[config.mk]
export PLATFORM = ihp-sg13g2
export DESIGN_NAME = rgb_pwm_ctrl
export DESIGN_NICKNAME = d
export VERILOG_FILES = /design/src/rtl/led_pkg.sv /design/src/rtl/btn_debounce.sv /design/src/rtl/rgb_pwm_ctrl.sv
export SDC_FILE = /design/constraint.sdc
export NUM_CORES = 1
export LEC_CHECK = 0
export BUFFER_PORTS_ARGS = -buffer_cell sg13g2_buf_2
export CAP_MARGIN = 20
export CORE_UTILIZATION = 50
export DETAILED_ROUTE_END_ITERATION = 10
export PLACE_DENSITY = 0.66
export SYNTH_ARGS = -nofsm -noshare
export SYNTH_HDL_FRONTEND = slang
export SYNTH_SLANG_ARGS = --single-unit
[constraint.sdc]
create_clock -name clk48 -period 5.4 [get_ports clk48]
set_input_delay 0.27 -clock clk48 [delete_from_list [all_inputs] [get_ports clk48]]
set_output_delay 0.27 -clock clk48 [all_outputs]
set_load 0.005 [all_outputs]
[src/rtl/led_pkg.sv]
// ---------------------------------------------------------------------------
// led_pkg
//   Shared types and constants for the OrangeCrab LED / button block.
//   - led_mode_e : per-channel drive mode (off, solid, blink, breathe)
//   - LED_OFF    : led_n level that keeps an LED dark (outputs are active-low)
// ---------------------------------------------------------------------------
package led_pkg;

   typedef enum logic [1:0] {
      MODE_OFF     = 2'd0,
      MODE_SOLID   = 2'd1,
      MODE_BLINK   = 2'd2,
      MODE_BREATHE = 2'd3
   } led_mode_e;

   localparam logic LED_OFF = 1'b1;

endpackage

[src/rtl/btn_debounce.sv]
// ---------------------------------------------------------------------------
// btn_debounce
//   Two-flop synchroniser plus stability counter for the raw user button.
//   The debounced level only follows the synchronised input after it has
//   disagreed for DEBOUNCE_CYCLES consecutive cycles; any bounce restarts.
//
//   clk48       in   system clock
//   rst_n       in   synchronous reset, active-low
//   usr_btn     in   raw button, low = pressed, asynchronous
//   btn_pressed out  debounced level, high = pressed
// ---------------------------------------------------------------------------
module btn_debounce #(
   parameter int DEBOUNCE_CYCLES = 480000
) (
   input  logic clk48,
   input  logic rst_n,
   input  logic usr_btn,
   output logic btn_pressed
);

   localparam int DW = (DEBOUNCE_CYCLES > 1) ? $clog2(DEBOUNCE_CYCLES) : 1;
   localparam logic [DW-1:0] CNT_LAST = DW'(DEBOUNCE_CYCLES - 1);

   logic [1:0]    sync_q;
   logic          sync_pressed;
   logic [DW-1:0] cnt;
   logic          pressed_q;

   // Synchroniser resets to "released" so a reset never fakes a press.
   assign sync_pressed = ~sync_q[1];
   assign btn_pressed  = pressed_q;

   always_ff @(posedge clk48) begin
      if (!rst_n) begin
         sync_q    <= 2'b11;
         cnt       <= '0;
         pressed_q <= 1'b0;
      end else begin
         sync_q <= {sync_q[0], usr_btn};
         if (sync_pressed != pressed_q) begin
            if (cnt == CNT_LAST) begin
               pressed_q <= sync_pressed;
               cnt       <= '0;
            end else begin
               cnt <= cnt + DW'(1);
            end
         end else begin
            cnt <= '0;
         end
      end
   end

endmodule

[src/rtl/rgb_pwm_ctrl.sv]
// ---------------------------------------------------------------------------
// rgb_pwm_ctrl
//   Multi-channel PWM LED driver with per-channel off/solid/blink/breathe
//   modes, a single-slot config port applied at PWM period boundaries, and a
//   debounced user button that raises a sticky bootloader request after a
//   long press.
//
//   Build option: define LED_GAMMA_EN for square-law duty correction
//   (one extra register stage, led_n latency 2 instead of 1).
//
//   clk48       in   48 MHz system clock
//   rst_n       in   synchronous reset, active-low
//   cfg_valid   in   config request
//   cfg_ready   out  config accepted when cfg_valid && cfg_ready
//   cfg_chan    in   target channel; out-of-range channels are swallowed
//   cfg_mode    in   led_mode_e encoding
//   cfg_level   in   brightness
//   led_n       out  LED drive, active-low
//   usr_btn     in   raw button, low = pressed, asynchronous
//   btn_pressed out  debounced button, high = pressed
//   boot_req_n  out  sticky bootloader request, active-low
// ---------------------------------------------------------------------------
module rgb_pwm_ctrl
   import led_pkg::*;
#(
   parameter int CHANNELS        = 3,
   parameter int PWM_BITS        = 8,
   parameter int STEP_CYCLES     = 187500,
   parameter int DEBOUNCE_CYCLES = 480000,
   parameter int LONGPRESS_STEPS = 256
) (
   input  logic                                               clk48,
   input  logic                                               rst_n,
   input  logic                                               cfg_valid,
   output logic                                               cfg_ready,
   input  logic [((CHANNELS > 1) ? $clog2(CHANNELS) : 1)-1:0] cfg_chan,
   input  logic [1:0]                                         cfg_mode,
   input  logic [PWM_BITS-1:0]                                cfg_level,
   output logic [CHANNELS-1:0]                                led_n,
   input  logic                                               usr_btn,
   output logic                                               btn_pressed,
   output logic                                               boot_req_n
);

   localparam int CW = (CHANNELS > 1) ? $clog2(CHANNELS) : 1;
   localparam int SW = (STEP_CYCLES > 1) ? $clog2(STEP_CYCLES) : 1;
   localparam int HW = $clog2(LONGPRESS_STEPS + 1);
   localparam logic [PWM_BITS-1:0] PWM_MAX   = '1;
   localparam logic [SW-1:0]       STEP_LAST = SW'(STEP_CYCLES - 1);
   localparam logic [HW-1:0]       HOLD_MAX  = HW'(LONGPRESS_STEPS);

   typedef struct packed {
      logic [CW-1:0]       chan;
      led_mode_e           mode;
      logic [PWM_BITS-1:0] level;
   } cfg_req_t;

   // ---------------- timebase: PWM counter, step tick, triangle ramp
   logic [PWM_BITS-1:0] pwm_cnt;
   logic [SW-1:0]       step_cnt;
   logic                step_tick;
   logic [PWM_BITS-1:0] ramp;
   logic                dir;

   assign step_tick = (step_cnt == STEP_LAST);

   always_ff @(posedge clk48) begin
      if (!rst_n) begin
         pwm_cnt  <= '0;
         step_cnt <= '0;
         ramp     <= '0;
         dir      <= 1'b0;
      end else begin
         pwm_cnt  <= pwm_cnt + PWM_BITS'(1);
         step_cnt <= step_tick ? '0 : step_cnt + SW'(1);
         // At either end the ramp dwells for one tick while dir flips.
         if (step_tick) begin
            if (!dir) begin
               if (ramp == PWM_MAX) dir  <= 1'b1;
               else                 ramp <= ramp + PWM_BITS'(1);
            end else begin
               if (ramp == '0)      dir  <= 1'b0;
               else                 ramp <= ramp - PWM_BITS'(1);
            end
         end
      end
   end

   // ---------------- config port: one pending slot, applied on wrap
   cfg_req_t                          pend;
   logic                              pend_vld;
   logic                              pend_vld_nxt;
   logic                              cfg_ready_q;
   logic                              cfg_fire;
   logic                              boundary;
   logic [CHANNELS-1:0][1:0]          mode_q;
   logic [CHANNELS-1:0][PWM_BITS-1:0] level_q;

   assign cfg_ready = cfg_ready_q;
   assign cfg_fire  = cfg_valid && cfg_ready_q;
   assign boundary  = (pwm_cnt == PWM_MAX);

   // A request taken on the boundary cycle cannot also be applied on it:
   // ready implies the slot was empty, so it waits a full period.
   always_comb begin
      pend_vld_nxt = pend_vld;
      if (cfg_fire)      pend_vld_nxt = 1'b1;
      else if (boundary) pend_vld_nxt = 1'b0;
   end

   always_ff @(posedge clk48) begin
      if (!rst_n) begin
         pend        <= '0;
         pend_vld    <= 1'b0;
         cfg_ready_q <= 1'b0;
         mode_q      <= '0;
         level_q     <= '0;
      end else begin
         pend_vld    <= pend_vld_nxt;
         cfg_ready_q <= ~pend_vld_nxt;
         if (cfg_fire) begin
            pend.chan  <= cfg_chan;
            pend.mode  <= led_mode_e'(cfg_mode);
            pend.level <= cfg_level;
         end
         if (boundary && pend_vld) begin
            for (int i = 0; i < CHANNELS; i++) begin
               if (pend.chan == CW'(i)) begin
                  mode_q[i]  <= pend.mode;
                  level_q[i] <= pend.level;
               end
            end
         end
      end
   end

   // ---------------- per-channel duty
   logic [CHANNELS-1:0][PWM_BITS-1:0] duty;

   for (genvar i = 0; i < CHANNELS; i++) begin : g_ch
      logic [PWM_BITS-1:0] breathe;
      logic [PWM_BITS-1:0] duty_c;

      // Keep the top half of the full-width product (truncate, no rounding).
      assign breathe = PWM_BITS'(({{PWM_BITS{1'b0}}, ramp} *
                                  {{PWM_BITS{1'b0}}, level_q[i]}) >> PWM_BITS);

      always_comb begin
         duty_c = '0;
         unique case (led_mode_e'(mode_q[i]))
            MODE_OFF:     duty_c = '0;
            MODE_SOLID:   duty_c = level_q[i];
            MODE_BLINK:   duty_c = dir ? '0 : level_q[i];
            MODE_BREATHE: duty_c = breathe;
            default:      duty_c = '0;
         endcase
      end

      assign duty[i] = duty_c;
   end

   // ---------------- optional gamma stage, then comparator
   logic [PWM_BITS-1:0]               cmp_cnt;
   logic [CHANNELS-1:0][PWM_BITS-1:0] cmp_duty;

`ifdef LED_GAMMA_EN
   logic [CHANNELS-1:0][PWM_BITS-1:0] duty_sq;
   logic [CHANNELS-1:0][PWM_BITS-1:0] duty_q;
   logic [PWM_BITS-1:0]               pwm_q;

   for (genvar i = 0; i < CHANNELS; i++) begin : g_gamma
      assign duty_sq[i] = PWM_BITS'(({{PWM_BITS{1'b0}}, duty[i]} *
                                     {{PWM_BITS{1'b0}}, duty[i]}) >> PWM_BITS);
   end

   // pwm_cnt is delayed alongside duty so both reach the comparator together.
   always_ff @(posedge clk48) begin
      if (!rst_n) begin
         duty_q <= '0;
         pwm_q  <= '0;
      end else begin
         duty_q <= duty_sq;
         pwm_q  <= pwm_cnt;
      end
   end

   assign cmp_cnt  = pwm_q;
   assign cmp_duty = duty_q;
`else
   assign cmp_cnt  = pwm_cnt;
   assign cmp_duty = duty;
`endif

   logic [CHANNELS-1:0] lit;
   logic [CHANNELS-1:0] led_q;

   for (genvar i = 0; i < CHANNELS; i++) begin : g_cmp
      assign lit[i] = (cmp_cnt < cmp_duty[i]);
   end

   always_ff @(posedge clk48) begin
      if (!rst_n) led_q <= {CHANNELS{LED_OFF}};
      else        led_q <= ~lit;
   end

   assign led_n = led_q;

   // ---------------- button, long-press hold counter, bootloader request
   logic [HW-1:0] hold_cnt;
   logic          boot_q;

   btn_debounce #(
      .DEBOUNCE_CYCLES (DEBOUNCE_CYCLES)
   ) u_btn (
      .clk48       (clk48),
      .rst_n       (rst_n),
      .usr_btn     (usr_btn),
      .btn_pressed (btn_pressed)
   );

   always_ff @(posedge clk48) begin
      if (!rst_n) begin
         hold_cnt <= '0;
         boot_q   <= 1'b1;
      end else begin
         if (!btn_pressed)
            hold_cnt <= '0;
         else if (step_tick && hold_cnt != HOLD_MAX)
            hold_cnt <= hold_cnt + HW'(1);
         // Sticky: only reset can raise it again.
         if (hold_cnt == HOLD_MAX) boot_q <= 1'b0;
      end
   end

   assign boot_req_n = boot_q;

endmodule

# [After elaboration in Yosys (flattened, before gate mapping)]
# Index checks and enable logic that the tools add are counted.
[totals] reg_bits=114 input_bits=16 out_inout_bits=6
[classes] add_sub_neg=6 multipliers=3 magnitude_cmp=3 n_eq_ne=20 muxes=14 bitwise=5 reduce_logical=16
[op_table] operator="$pmux 8 s4" n=3
[op_table] operator="$mul 8x8->16" n=3
[op_table] operator="$mux 8" n=6
[op_table] operator="$lt 8x8->1" n=3
[op_table] operator="$add 19x1->19 const B" n=1
[op_table] operator="$eq 19x19->1 const B" n=1
[op_table] operator="$add 18x1->18 const B" n=1
[op_table] operator="$eq 18x18->1 const B" n=1
[op_table] operator="$add 8x1->8 const B" n=2
[op_table] operator="$eq 8x8->1 const B" n=2
[op_table] operator="$eq 2x2->1 const B" n=7
[op_table] operator="$reduce_and 2->1" n=5
[op_table] operator="$add 9x1->9 const B" n=1
[op_table] operator="$eq 9x9->1 const B" n=1
[op_table] operator="$ne 9x9->1 const B" n=1
[op_table] operator="$eq 2x1->1 const B" n=4
[op_table] operator="$logic_not 2->1" n=4
[op_table] operator="$logic_not 8->1" n=1
[op_table] operator="$sub 8x1->8 const B" n=1
[op_table] operator="$mux 1" n=5
[op_table] operator="$ne 2x2->1 const B" n=2
[op_table] operator="$not 1->1" n=4
[op_table] operator="$logic_and 1x1->1" n=3
[op_table] operator="$not 3->3" n=1
[op_table] operator="other kinds (4)" n=4

# [Depth between registers and ports, before layout]
# Gate-level depths: netlist of the first run.
[depth] word_depth=4 mapped_depth=27 depth_no_buf=20

# [Hierarchy]
# A second synthesis of the first run with hierarchy kept.
[hier_totals] cells_unflattened=2128 hier_area_um2=25212.4
[modules_own_cells] module="rgb_pwm_ctrl" n_inst=1 cells_per_inst=2018 area_per_inst_um2=23151.3 seq_area_each_um2=4507.0
[modules_own_cells] module="btn_debounce" n_inst=1 cells_per_inst=110 area_per_inst_um2=2061.2 seq_area_each_um2=1077.8

# [Least setup slack after synthesis of the first run]
# OpenSTA, ideal clock, no wires.
[synth_timing] path_kind="register -> register" start="reg ramp[2]" end="reg led_q[1] (netlist: led_n[1])" setup_ns=0.128 arrival_ns=2.821 required_time_ns=5.272 slack_ns=2.451 path_stages_with_launch=24 n_path_buf=3 period_less_slack_ns=2.949 cell_sequence="dfrbpq_1 buf_16 nand2_1 xnor2_1 xnor2_1 xor2_1 a21o_1 a221oi_1 xor2_1 a221oi_1 a221oi_1 buf_4 o21ai_1 nand4_1 nor4_2 buf_8 nor3_2 a221oi_1 a21oi_1 a221oi_1 nor3_1 o21ai_1 nand3_1 a22oi_1"
[synth_between] elab_chain_cells=4
[synth_lines] element="from (decl)" line_no="rgb_pwm_ctrl.sv:62" text="logic [PWM_BITS-1:0] ramp;"
[synth_lines] element="from (signal assigned)" line_no="rgb_pwm_ctrl.sv:80" text="else ramp <= ramp + PWM_BITS'(1);"
[synth_lines] element="from (signal assigned)" line_no="rgb_pwm_ctrl.sv:83" text="else ramp <= ramp - PWM_BITS'(1);"
[synth_lines] element="$mul 8x8->16" line_no="rgb_pwm_ctrl.sv:145" text="assign breathe = PWM_BITS'(({{PWM_BITS{1'b0}}, ramp} *"
[synth_lines] element="$pmux 8 s4" line_no="rgb_pwm_ctrl.sv:150" text="unique case (led_mode_e'(mode_q[i]))"
[synth_lines] element="$lt 8x8->1" line_no="rgb_pwm_ctrl.sv:198" text="assign lit[i] = (cmp_cnt < cmp_duty[i]);"
[synth_lines] element="$not 3->3" line_no="rgb_pwm_ctrl.sv:203" text="else led_q <= ~lit;"
[synth_lines] element="to (signal assigned)" line_no="rgb_pwm_ctrl.sv:202" text="if (!rst_n) led_q <= {CHANNELS{LED_OFF}};"
[synth_lines] element="to (signal assigned)" line_no="rgb_pwm_ctrl.sv:203"
[synth_lines] element="to (decl)" line_no="rgb_pwm_ctrl.sv:195" text="logic [CHANNELS-1:0] led_q;"
# No other way between the ends.
# A chain may end at the register's enable or synchronous reset.

# [Worst setup path in the final report of the first run]
[layout_timing] start="reg ramp[3]" end="reg led_q[1] (netlist: led_n[1])"
# The elaborated chain is that of the path after synthesis.

==> flow_summary.json, run 1 <==
{
  "clk_path_buf_depth": 3,
  "ir_worst_vdd_uv": 2380,
  "synth_cell_types": 40,
  "cts_buffers": 49,
  "via_per_inst": 6.18,
  "netlist_instances": 2037,
  "htree_levels": 5,
  "drv_fanout": 1,
  "insertion_delay_ps": 370,
  "cts_root_buf": "buf_8",
  "finalCriticalPeriod_ps": 3980,
  "postRouteAntennaNets": 0,
  "cts_tree": "done",
  "endpoint_kind": "flop",
  "synth_warnings": 1,
  "design.die.area_mm2": 0.0668,
  "num-fill-cells": 2896,
  "yosysTopAreaCell": "dfrbpq_1",
  "rr_worst_depth": 22,
  "drv_slew": 0,
  "powerDensity_mw_per_mm2": 93.1,
  "grt_pass1_vias": 12798,
  "cts-resized-gates": 0,
  "area_delta_synth_final_pct": 4.95,
  "tns_ps": 0,
  "io_pins": 22,
  "design.core.area_mm2": 0.0488,
  "p_leak_nw": 1520,
  "die_width_um": 258,
  "r2r_setup_slack_ps": 1420,
  "grt_max_degree": 17,
  "synth_area_mm2": 0.0249,
  "worst_slew_pin_slew_ps": 492,
  "final_cells": 2146,
  "rr_endpoint": "led_n[1]",
  "dpl.cell_count": 2083,
  "vias": 13273,
  "hold_viol": 0,
  "yosysSeqAreaShare": 0.224,
  "diodes": 0,
  "critPathRequiredTime_ps": 5630,
  "drv_cap": 0,
  "finalCritPeriodShare": 0.737,
  "grt_pass1_wl_mm": 79.5,
  "grt-ovfl-total": 0,
  "setup_violations": 0,
  "tap_cells": 0,
  "rows": 58,
  "globalplace.congestion": 0.482,
  "drt_iter0_drc": 735,
  "finalWirelength_mm": 48.7,
  "ctsHoldBuffers": 0,
  "final_common_cell": "nand2_1",
  "postSynthAreaPerCell_um2": 12.2,
  "drcViolationCount": 0,
  "status": "complete, but fails checks",
  "drive_above_1_share": 0.0401,
  "cp-endpoint": "led_n[1]",
  "slew_headroom": 0.804,
  "synth_area_leaders": "dfrbpq_1 (22%), xnor2_1 (12%), nand2_1 (9.1%)",
  "multiInputGateArea_mm2": 0.0167,
  "worstSetupStartpoint": "ramp[3]",
  "layout_common_cells": "nand2_1 (312), xnor2_1 (214), nor2_1 (167)",
  "rsz0062_at_grt": "no",
  "cts.sinks": 114,
  "startpoint_type": "flop",
  "hp-class": "in2reg",
  "portBuffers": 21,
  "seq_area_mm2": 0.00558,
  "violations": "fanout limit",
  "critPathArrivalTime_ps": 4210,
  "synth_top_area_frac": 0.224,
  "setup.worst_path.class": "reg2reg",
  "ys_ff_latch": 114,
  "clk_pin_slew_ps": 30,
  "nets": 2150,
  "antenna_found_initial": 0,
  "clock_skew_ps": 16.1,
  "start_util": 0.511,
  "rr_startpoint": "ramp[3]",
  "wire_per_inst_um": 22.7,
  "dp_hpwl_mm": 38.8,
  "drtPass1Iterations": 5,
  "ys.flop_type": "dfrbpq_1",
  "die_height_um": 258,
  "cts_setup_buffers": 0,
  "grtUsageTotal": 0.0976,
  "p_total_mw": 2.44,
  "max_freq_mhz": 251,
  "cp_max_fo": 8
}
synth_stat cells, types with 23 or more instances:
cell type and n:
nand2_1 312, xnor2_1 214, nor2_1 167, o21ai_1 165
buf_1 138, dfrbpq_1 114, a21oi_1 111, and2_1 95
xor2_1 79, nand3_1 78, inv_1 60, a22oi_1 50
or2_1 50, nand2b_1 45, buf_2 41, nor3_1 38
mux2_1 32, a221oi_1 31, nand4_1 31, nor2b_1 23
per-stage QoR:
stage	utilization	setup WS (ps)	instance area, µm²	hold WS, ps
2_1_floorplan	-	2450	25800	253
3_3_place_gp	0.504	1680	24600	267
3_5_place_dp	0.504	1510	24600	268
4_1_cts	0.536	1500	26200	36.7
5_1_grt	0.536	1060	26200	28.2
6_report	0.536	1420	26200	79.8
layer usage:
layer   part of all wire  global-route usage  wire, µm  up-vias
Metal3              0.44               0.154     21400      411
Metal4             0.044            0.000840      2130        2
Metal2              0.52               0.244     25100     5935
Metal1                 -                   -         -     6925
Metal5          0.000041                   0         2        -
where the power goes:
part | switching [mW] | internal, mW | total [mW]
clock | 0.351 | 0.884 | 1.24
sequential | 0.00907 | 1.15 | 1.16
combinational | 0.0300 | 0.0118 | 0.0420
area by class of cell:
type,count,share of cell area
clock inverters,14,0.00291
tie cells,114,0.0316
flip-flops and latches,114,0.213
multi-input cells,1641,0.638
clock buffers,49,0.0575
repair buffers,152,0.0436
inverters,62,0.0133
kinds of logic after synthesis:
logic type,after synthesis,synth area share
DFF,114,0.224
other,1,0.000291
xor gates and xnor gates,293,0.170
AOI/OAI and AO/OA,381,0.153
buffers and inverters,281,0.106
and+or+nand+nor,934,0.321
muxes,33,0.0248
state kept, by name, summed over array words and instances (netlist names), 6 cells and up:
| signal | count |
|---|---|
| cmp_cnt | 8 |
| hold_cnt | 9 |
| mode_q | 6 |
| pend | 12 |
| step_cnt | 18 |
| level_q | 24 |
| u_btn.cnt | 19 |
| ramp | 8 |
worst min path at each step:
stage	startpoint	to	slack (ps)	cells after the start
after global placement	u_btn.sync_q[0]	u_btn.sync_q[1]	270	1
after global routing	cfg_level[2]	pend[2]	30	3
after floorplan	u_btn.sync_q[0]	u_btn.sync_q[1]	250	1
after CTS	cfg_level[5]	pend[5]	40	3
final	cfg_level[5]	pend[5]	80	3
after detailed placement	u_btn.sync_q[0]	u_btn.sync_q[1]	270	1
critical path, cell delays in order (launching register included):
cell and delay, ps:
dfrbpq_1 250, buf_1 210, buf_1 250, buf_1 210, nand2_1 150, xor2_1 160, xnor2_1 210, xnor2_1 180
xnor2_1 160, a221oi_1 350, buf_1 210, o21ai_1 160, a21oi_2 100, nor4_2 60, buf_1 160, nor4_1 200
nand3b_1 130, nand4_1 110, a221oi_1 190, nor3_1 90, o21ai_1 130, nand3_1 110, a22oi_1 80
Power figures use the tool's default switching activity.
==> run 2, diff against run 1 <==
ABC_AREA = 1   (was unset)
clock period = 3.7 ns   (was 5.4 ns; I/O delays follow)
==> run 2 against run 1 <==
The run still ends with fanout limit unresolved. Largest power group unchanged. Largest cell class unchanged. Critical path type unchanged. Combinational power is 50% higher. First-iteration DRC count is 21% lower. Clock skew is 6.7 ps lower. Critical path depth is 8 higher. Via count is 9.2% lower. Cell count is 2.7% higher. Critical endpoint is now led_n[0]. Sequential share of layout area is 1.4 points higher.
==> flow_summary.json, run 2 <==
{
  "hp-class": "in2reg",
  "clock_skew_ps": 9.31,
  "synth_top_cells_by_count": "nand2_1 (471), inv_1 (261), nand3_1 (175)",
  "cp_max_fo": 8,
  "drv_fanout": 1,
  "yosysSeqAreaShare": 0.248,
  "grtUsageTotal": 0.0897,
  "tap_cells": 0,
  "critPathTopFamily": "simple AND/OR/NAND/NOR gates",
  "endpoint_kind": "flop",
  "io_pins": 22,
  "setup_violations": 0,
  "area_delta_synth_final_pct": 8.84,
  "ir_worst_vdd_uv": 5440,
  "finalWirelength_mm": 40.9,
  "status": "complete, but fails checks",
  "synth_top_area_frac": 0.248,
  "rsz0062_at_grt": "no",
  "fin_util": 0.557,
  "slowest_stage": "dfrbpq_1",
  "top_regs": "level_q x24, u_btn.cnt x19, step_cnt x18",
  "violations": "fanout limit",
  "netlist_instances": 2012,
  "insertion_delay_ps": 370,
  "seq_area_mm2": 0.00558,
  "wire_per_inst_um": 18.6,
  "cpMostUsedCell": "nand2_2",
  "powerDensity_mw_per_mm2": 146,
  "finalCriticalPeriod_ps": 3150,
  "layout_common_cells": "nand2_1 (471), inv_1 (275), nand3_1 (175)",
  "synth_warnings": 1,
  "drv_slew": 0,
  "crit_buf_inv": 3,
  "grt_pass1_wl_mm": 67.5,
  "drcViolationCount": 0,
  "synth_cell_types": 31,
  "synth_most_common_cell": "nand2_1",
  "drv_cap": 0,
  "worst_slew_pin_slew_ps": 547,
  "design.core.area_mm2": 0.0440,
  "setup_ws_ps": 547,
  "synth_area_mm2": 0.0225,
  "postRouteAntennaNets": 0,
  "rows": 55,
  "synth_area_leaders": "dfrbpq_1 (25%), nand2_1 (15%), xnor2_1 (7.9%)",
  "finalCritPeriodShare": 0.852,
  "design.die.area_mm2": 0.0611,
  "drt_iter0_drc": 581,
  "critPathArrivalTime_ps": 3400,
  "start_util": 0.512,
  "dp_hpwl_mm": 33.3,
  "nets": 2207,
  "regMostFlops": "level_q",
  "multiInputGateArea_mm2": 0.0142,
  "startpoint_type": "flop",
  "pre_cts_ws_ps": 598,
  "ys.flop_type": "dfrbpq_1",
  "slew_headroom": 0.782,
  "drtPass1Iterations": 5,
  "largest_reg_flops": 24,
  "critPathRequiredTime_ps": 3950,
  "max_freq_mhz": 317,
  "antenna_found_initial": 0,
  "final_common_cell": "nand2_1",
  "slowest_delay_ps": 290,
  "p_total_mw": 3.58,
  "grt_max_degree": 17,
  "ctsHoldBuffers": 1,
  "die_height_um": 247,
  "globalplace.congestion": 0.489,
  "num-fill-cells": 2665,
  "tns_ps": 0,
  "yosysTopAreaCell": "dfrbpq_1",
  "clk_path_buf_depth": 3,
  "htree_levels": 5,
  "cts_buffers": 49,
  "die_width_um": 247,
  "via_per_inst": 5.47,
  "clk_pin_slew_ps": 20,
  "ys_ff_latch": 114,
  "grt-ovfl-total": 0,
  "cts_tree": "done",
  "drive_above_1_share": 0.0822,
  "fin_hold_ws_ps": 28.9,
  "postSynthAreaPerCell_um2": 11.2,
  "cts_setup_buffers": 0,
  "cts_root_buf": "buf_8",
  "p_leak_nw": 1300,
  "hold_viol": 0,
  "portBuffers": 21,
  "setup.worst_path.class": "reg2reg",
  "cts-resized-gates": 0,
  "vias": 12052,
  "grt_pass1_vias": 11828,
  "diodes": 0,
  "cts.sinks": 114
}
[run 2: power by group]
group	switching (mW)	internal (mW)	total, mW
clock network	0.529	1.29	1.82
logic	0.0452	0.0176	0.0630
registers	0.0101	1.68	1.69
[run 2: metrics by stage]
stage / instances / area [µm²]
after floorplan: 2125 / 23400
after global placement: 2138 / 22900
after detailed placement: 2138 / 22900
after CTS: 2202 / 24500
after global routing: 2203 / 24500
final: 2203 / 24500
[run 2: per-layer routing]
layer	track usage	wire length (µm)	vias up	share of wire
Metal5	0	0	-	0
Metal4	0.000925	1230	0	0.030
Metal3	0.146	18200	211	0.44
Metal2	0.219	21500	5203	0.53
Metal1	-	-	6638	-
[run 2: final cells by class]
| type | count | share of cell area |
|---|---|---|
| Clock buffer | 49 | 0.0613 |
| Tie cell | 114 | 0.0337 |
| Inverter | 274 | 0.0618 |
| Timing Repair Buffer | 101 | 0.0326 |
| Multi-Input combinational cell | 1537 | 0.580 |
| Clock inverter | 14 | 0.00311 |
| Sequential cell | 114 | 0.228 |
[run 2: worst min-delay path: stages]
cell and delay, ps:
buf_2 60, o21ai_1 80, a21oi_1 30
[run 2: worst paths after layout]
path | startpoint | endpoint | slack [ps] | depth (start not counted)
min | cfg_level[1] | pend[1] | 30 | 3
max reg2reg | ramp[4] | led_n[0] | 550 | 30
max | ramp[4] | led_n[0] | 550 | 30
min reg2reg | step_cnt[0] | step_cnt[0] | 270 | 1
[run 2: kinds of logic after synthesis]
family | Yosys count | synth area share
flops | 114 | 0.248
compound gates | 254 | 0.108
other cells | 1 | 0.000322
buf+inv | 360 | 0.121
simple gates | 1086 | 0.396
xor+xnor | 197 | 0.127
==> run 3, diff against run 2 <==
GPL_ROUTABILITY_DRIVEN = 0   (was unset)
PLACE_DENSITY = 0.63   (was 0.66)
==> run 3 against run 2 <==
The flow still finishes with violations (fanout limit). Utilization rose by 0.087 points. Register-to-register slack hardly changed. Non-clock buffer count is 3 higher. Combinational power grew 2%. Via count fell by 0.49%. First-iteration DRC count decreased by 7.6%. Clock-buffer cell count did not move.
==> flow_summary.json, run 3 (synthesis results as in run 2) <==
{
  "worst_slew_pin_slew_ps": 374,
  "wl_metal3_mm": 18.8,
  "clock_skew_ps": 7.59,
  "io_pins": 22,
  "top_regs": "level_q x24, u_btn.cnt x19, step_cnt x18",
  "grt_pass1_wl_mm": 67.1,
  "drive_above_1_share": 0.0816,
  "multiInputGateArea_mm2": 0.0142,
  "insertion_delay_ps": 370,
  "finalCriticalPeriod_ps": 3140,
  "cts_root_buf": "buf_8",
  "grt_pass1_vias": 11893,
  "startpoint_type": "flop",
  "cp_max_fo": 8,
  "setup.worst_path.class": "reg2reg",
  "clk_path_buf_depth": 3,
  "grt-ovfl-total": 0,
  "regMostFlops": "level_q",
  "start_util": 0.512,
  "dp_hpwl_mm": 34.1,
  "cpMostUsedCell": "nand2_2",
  "endpoint_kind": "flop",
  "drv_slew": 0,
  "min_from": "cfg_chan[1]",
  "critPathRequiredTime_ps": 3950,
  "portBuffers": 21,
  "htree_levels": 5,
  "num-fill-cells": 2667,
  "cts-resized-gates": 0,
  "fin_hold_ws_ps": 34.1,
  "area_delta_synth_final_pct": 9.01,
  "slowest_stage": "dfrbpq_1",
  "ctsHoldBuffers": 3,
  "finalCritPeriodShare": 0.849,
  "drcViolationCount": 0,
  "finalWirelength_mm": 41.3,
  "drt_iter0_drc": 537,
  "wl_metal4_um": 972,
  "clk_pin_slew_ps": 20,
  "design.die.area_mm2": 0.0611,
  "nets": 2210,
  "drt-metal2-wl_mm": 21.6,
  "wire_per_inst_um": 18.7,
  "pre_cts_ws_ps": 580,
  "max_freq_mhz": 318,
  "hold_viol": 0,
  "antenna_found_initial": 0,
  "grt_max_degree": 17,
  "ir_worst_vdd_uv": 3120,
  "design.core.area_mm2": 0.0440,
  "final_common_cell": "nand2_1",
  "slowest_delay_ps": 280,
  "powerDensity_mw_per_mm2": 145,
  "drv_cap": 0,
  "die_width_um": 247,
  "tns_ps": 0,
  "critPathTopFamily": "simple AND/OR/NAND/NOR gates",
  "rr_startpoint": "ramp[0]",
  "status": "complete, but fails checks",
  "cts_buffers": 49,
  "violations": "fanout limit",
  "hp-class": "in2reg",
  "seq_area_mm2": 0.00558,
  "grtUsageTotal": 0.0901,
  "vias": 11993,
  "slew_headroom": 0.851,
  "rows": 55,
  "setup_violations": 0,
  "rsz0062_at_grt": "no",
  "crit_buf_inv": 3,
  "setup_ws_ps": 558,
  "layout_common_cells": "nand2_1 (471), inv_1 (275), nand3_1 (175)",
  "diodes": 0,
  "die_height_um": 247,
  "drv_fanout": 1,
  "p_leak_nw": 1300,
  "cts_tree": "done",
  "postRouteAntennaNets": 0,
  "cts_setup_buffers": 0,
  "via_per_inst": 5.44,
  "worstSetupStartpoint": "ramp[0]",
  "largest_reg_flops": 24,
  "p_total_mw": 3.55,
  "cts.sinks": 114,
  "drtPass1Iterations": 4,
  "critPathArrivalTime_ps": 3390,
  "tap_cells": 0
}
==> run 3: cell types whose count changed in the layout (fill, tap and decap cells not counted), sizes merged <==
cell | before | now
buf | 148 | 149
dlygate4sd3 | 2 | 4
==> run 3: final timing paths <==
| check | to | slack, ps | depth (start not counted) |
|---|---|---|---|
| setup / recovery | led_n[0] | 560 | 32 |
| hold reg to reg | step_cnt[0] | 270 | 1 |
| hold / removal | pend[11] | 30 | 3 |
| setup reg to reg | led_n[0] | 560 | 32 |
==> run 3: metal layers <==
layer / track usage / vias to the layer above / share of wire
Metal2: 0.211 / 5179 / 0.52
Metal3: 0.153 / 152 / 0.45
Metal1: - / 6660 / -
Metal5: 0 / - / 0.00051
Metal4: 0.00228 / 2 / 0.024
==> run 3: worst reg2reg max path: cells and delay by family, from the launching register on <==
kind                      cells  stage delay, ps
AOI/OAI and AO/OA             2             190
xor gates and xnor gates      2             320
DFF                           1             280
buffers and inverters         3             490
and+or+nand+nor              25            1780
==> run 3: area by class of cell <==
| class | instances | share of cell area |
|---|---|---|
| repair buffers | 104 | 0.0341 |
| flip-flops and latches | 114 | 0.227 |
| clock buffers | 49 | 0.0612 |
| multi-input cells | 1537 | 0.579 |
| inverters | 274 | 0.0617 |
| tie cells | 114 | 0.0337 |
| clock inverters | 14 | 0.00310 |
==> run 3: where the power goes <==
| part | switching (mW) | internal, mW |
|---|---|---|
| Sequential | 0.00840 | 1.68 |
| Clock | 0.508 | 1.29 |
| Combinational | 0.0456 | 0.0185 |
==> run 3: metrics by stage <==
step           instances   util  cell area (µm²)
3_5_place_dp        2139  0.521            22900
6_report            2206  0.558            24600
4_1_cts             2205  0.558            24500
3_3_place_gp        2139  0.521            22900
2_1_floorplan       2125      -            23400
5_1_grt             2206  0.558            24600
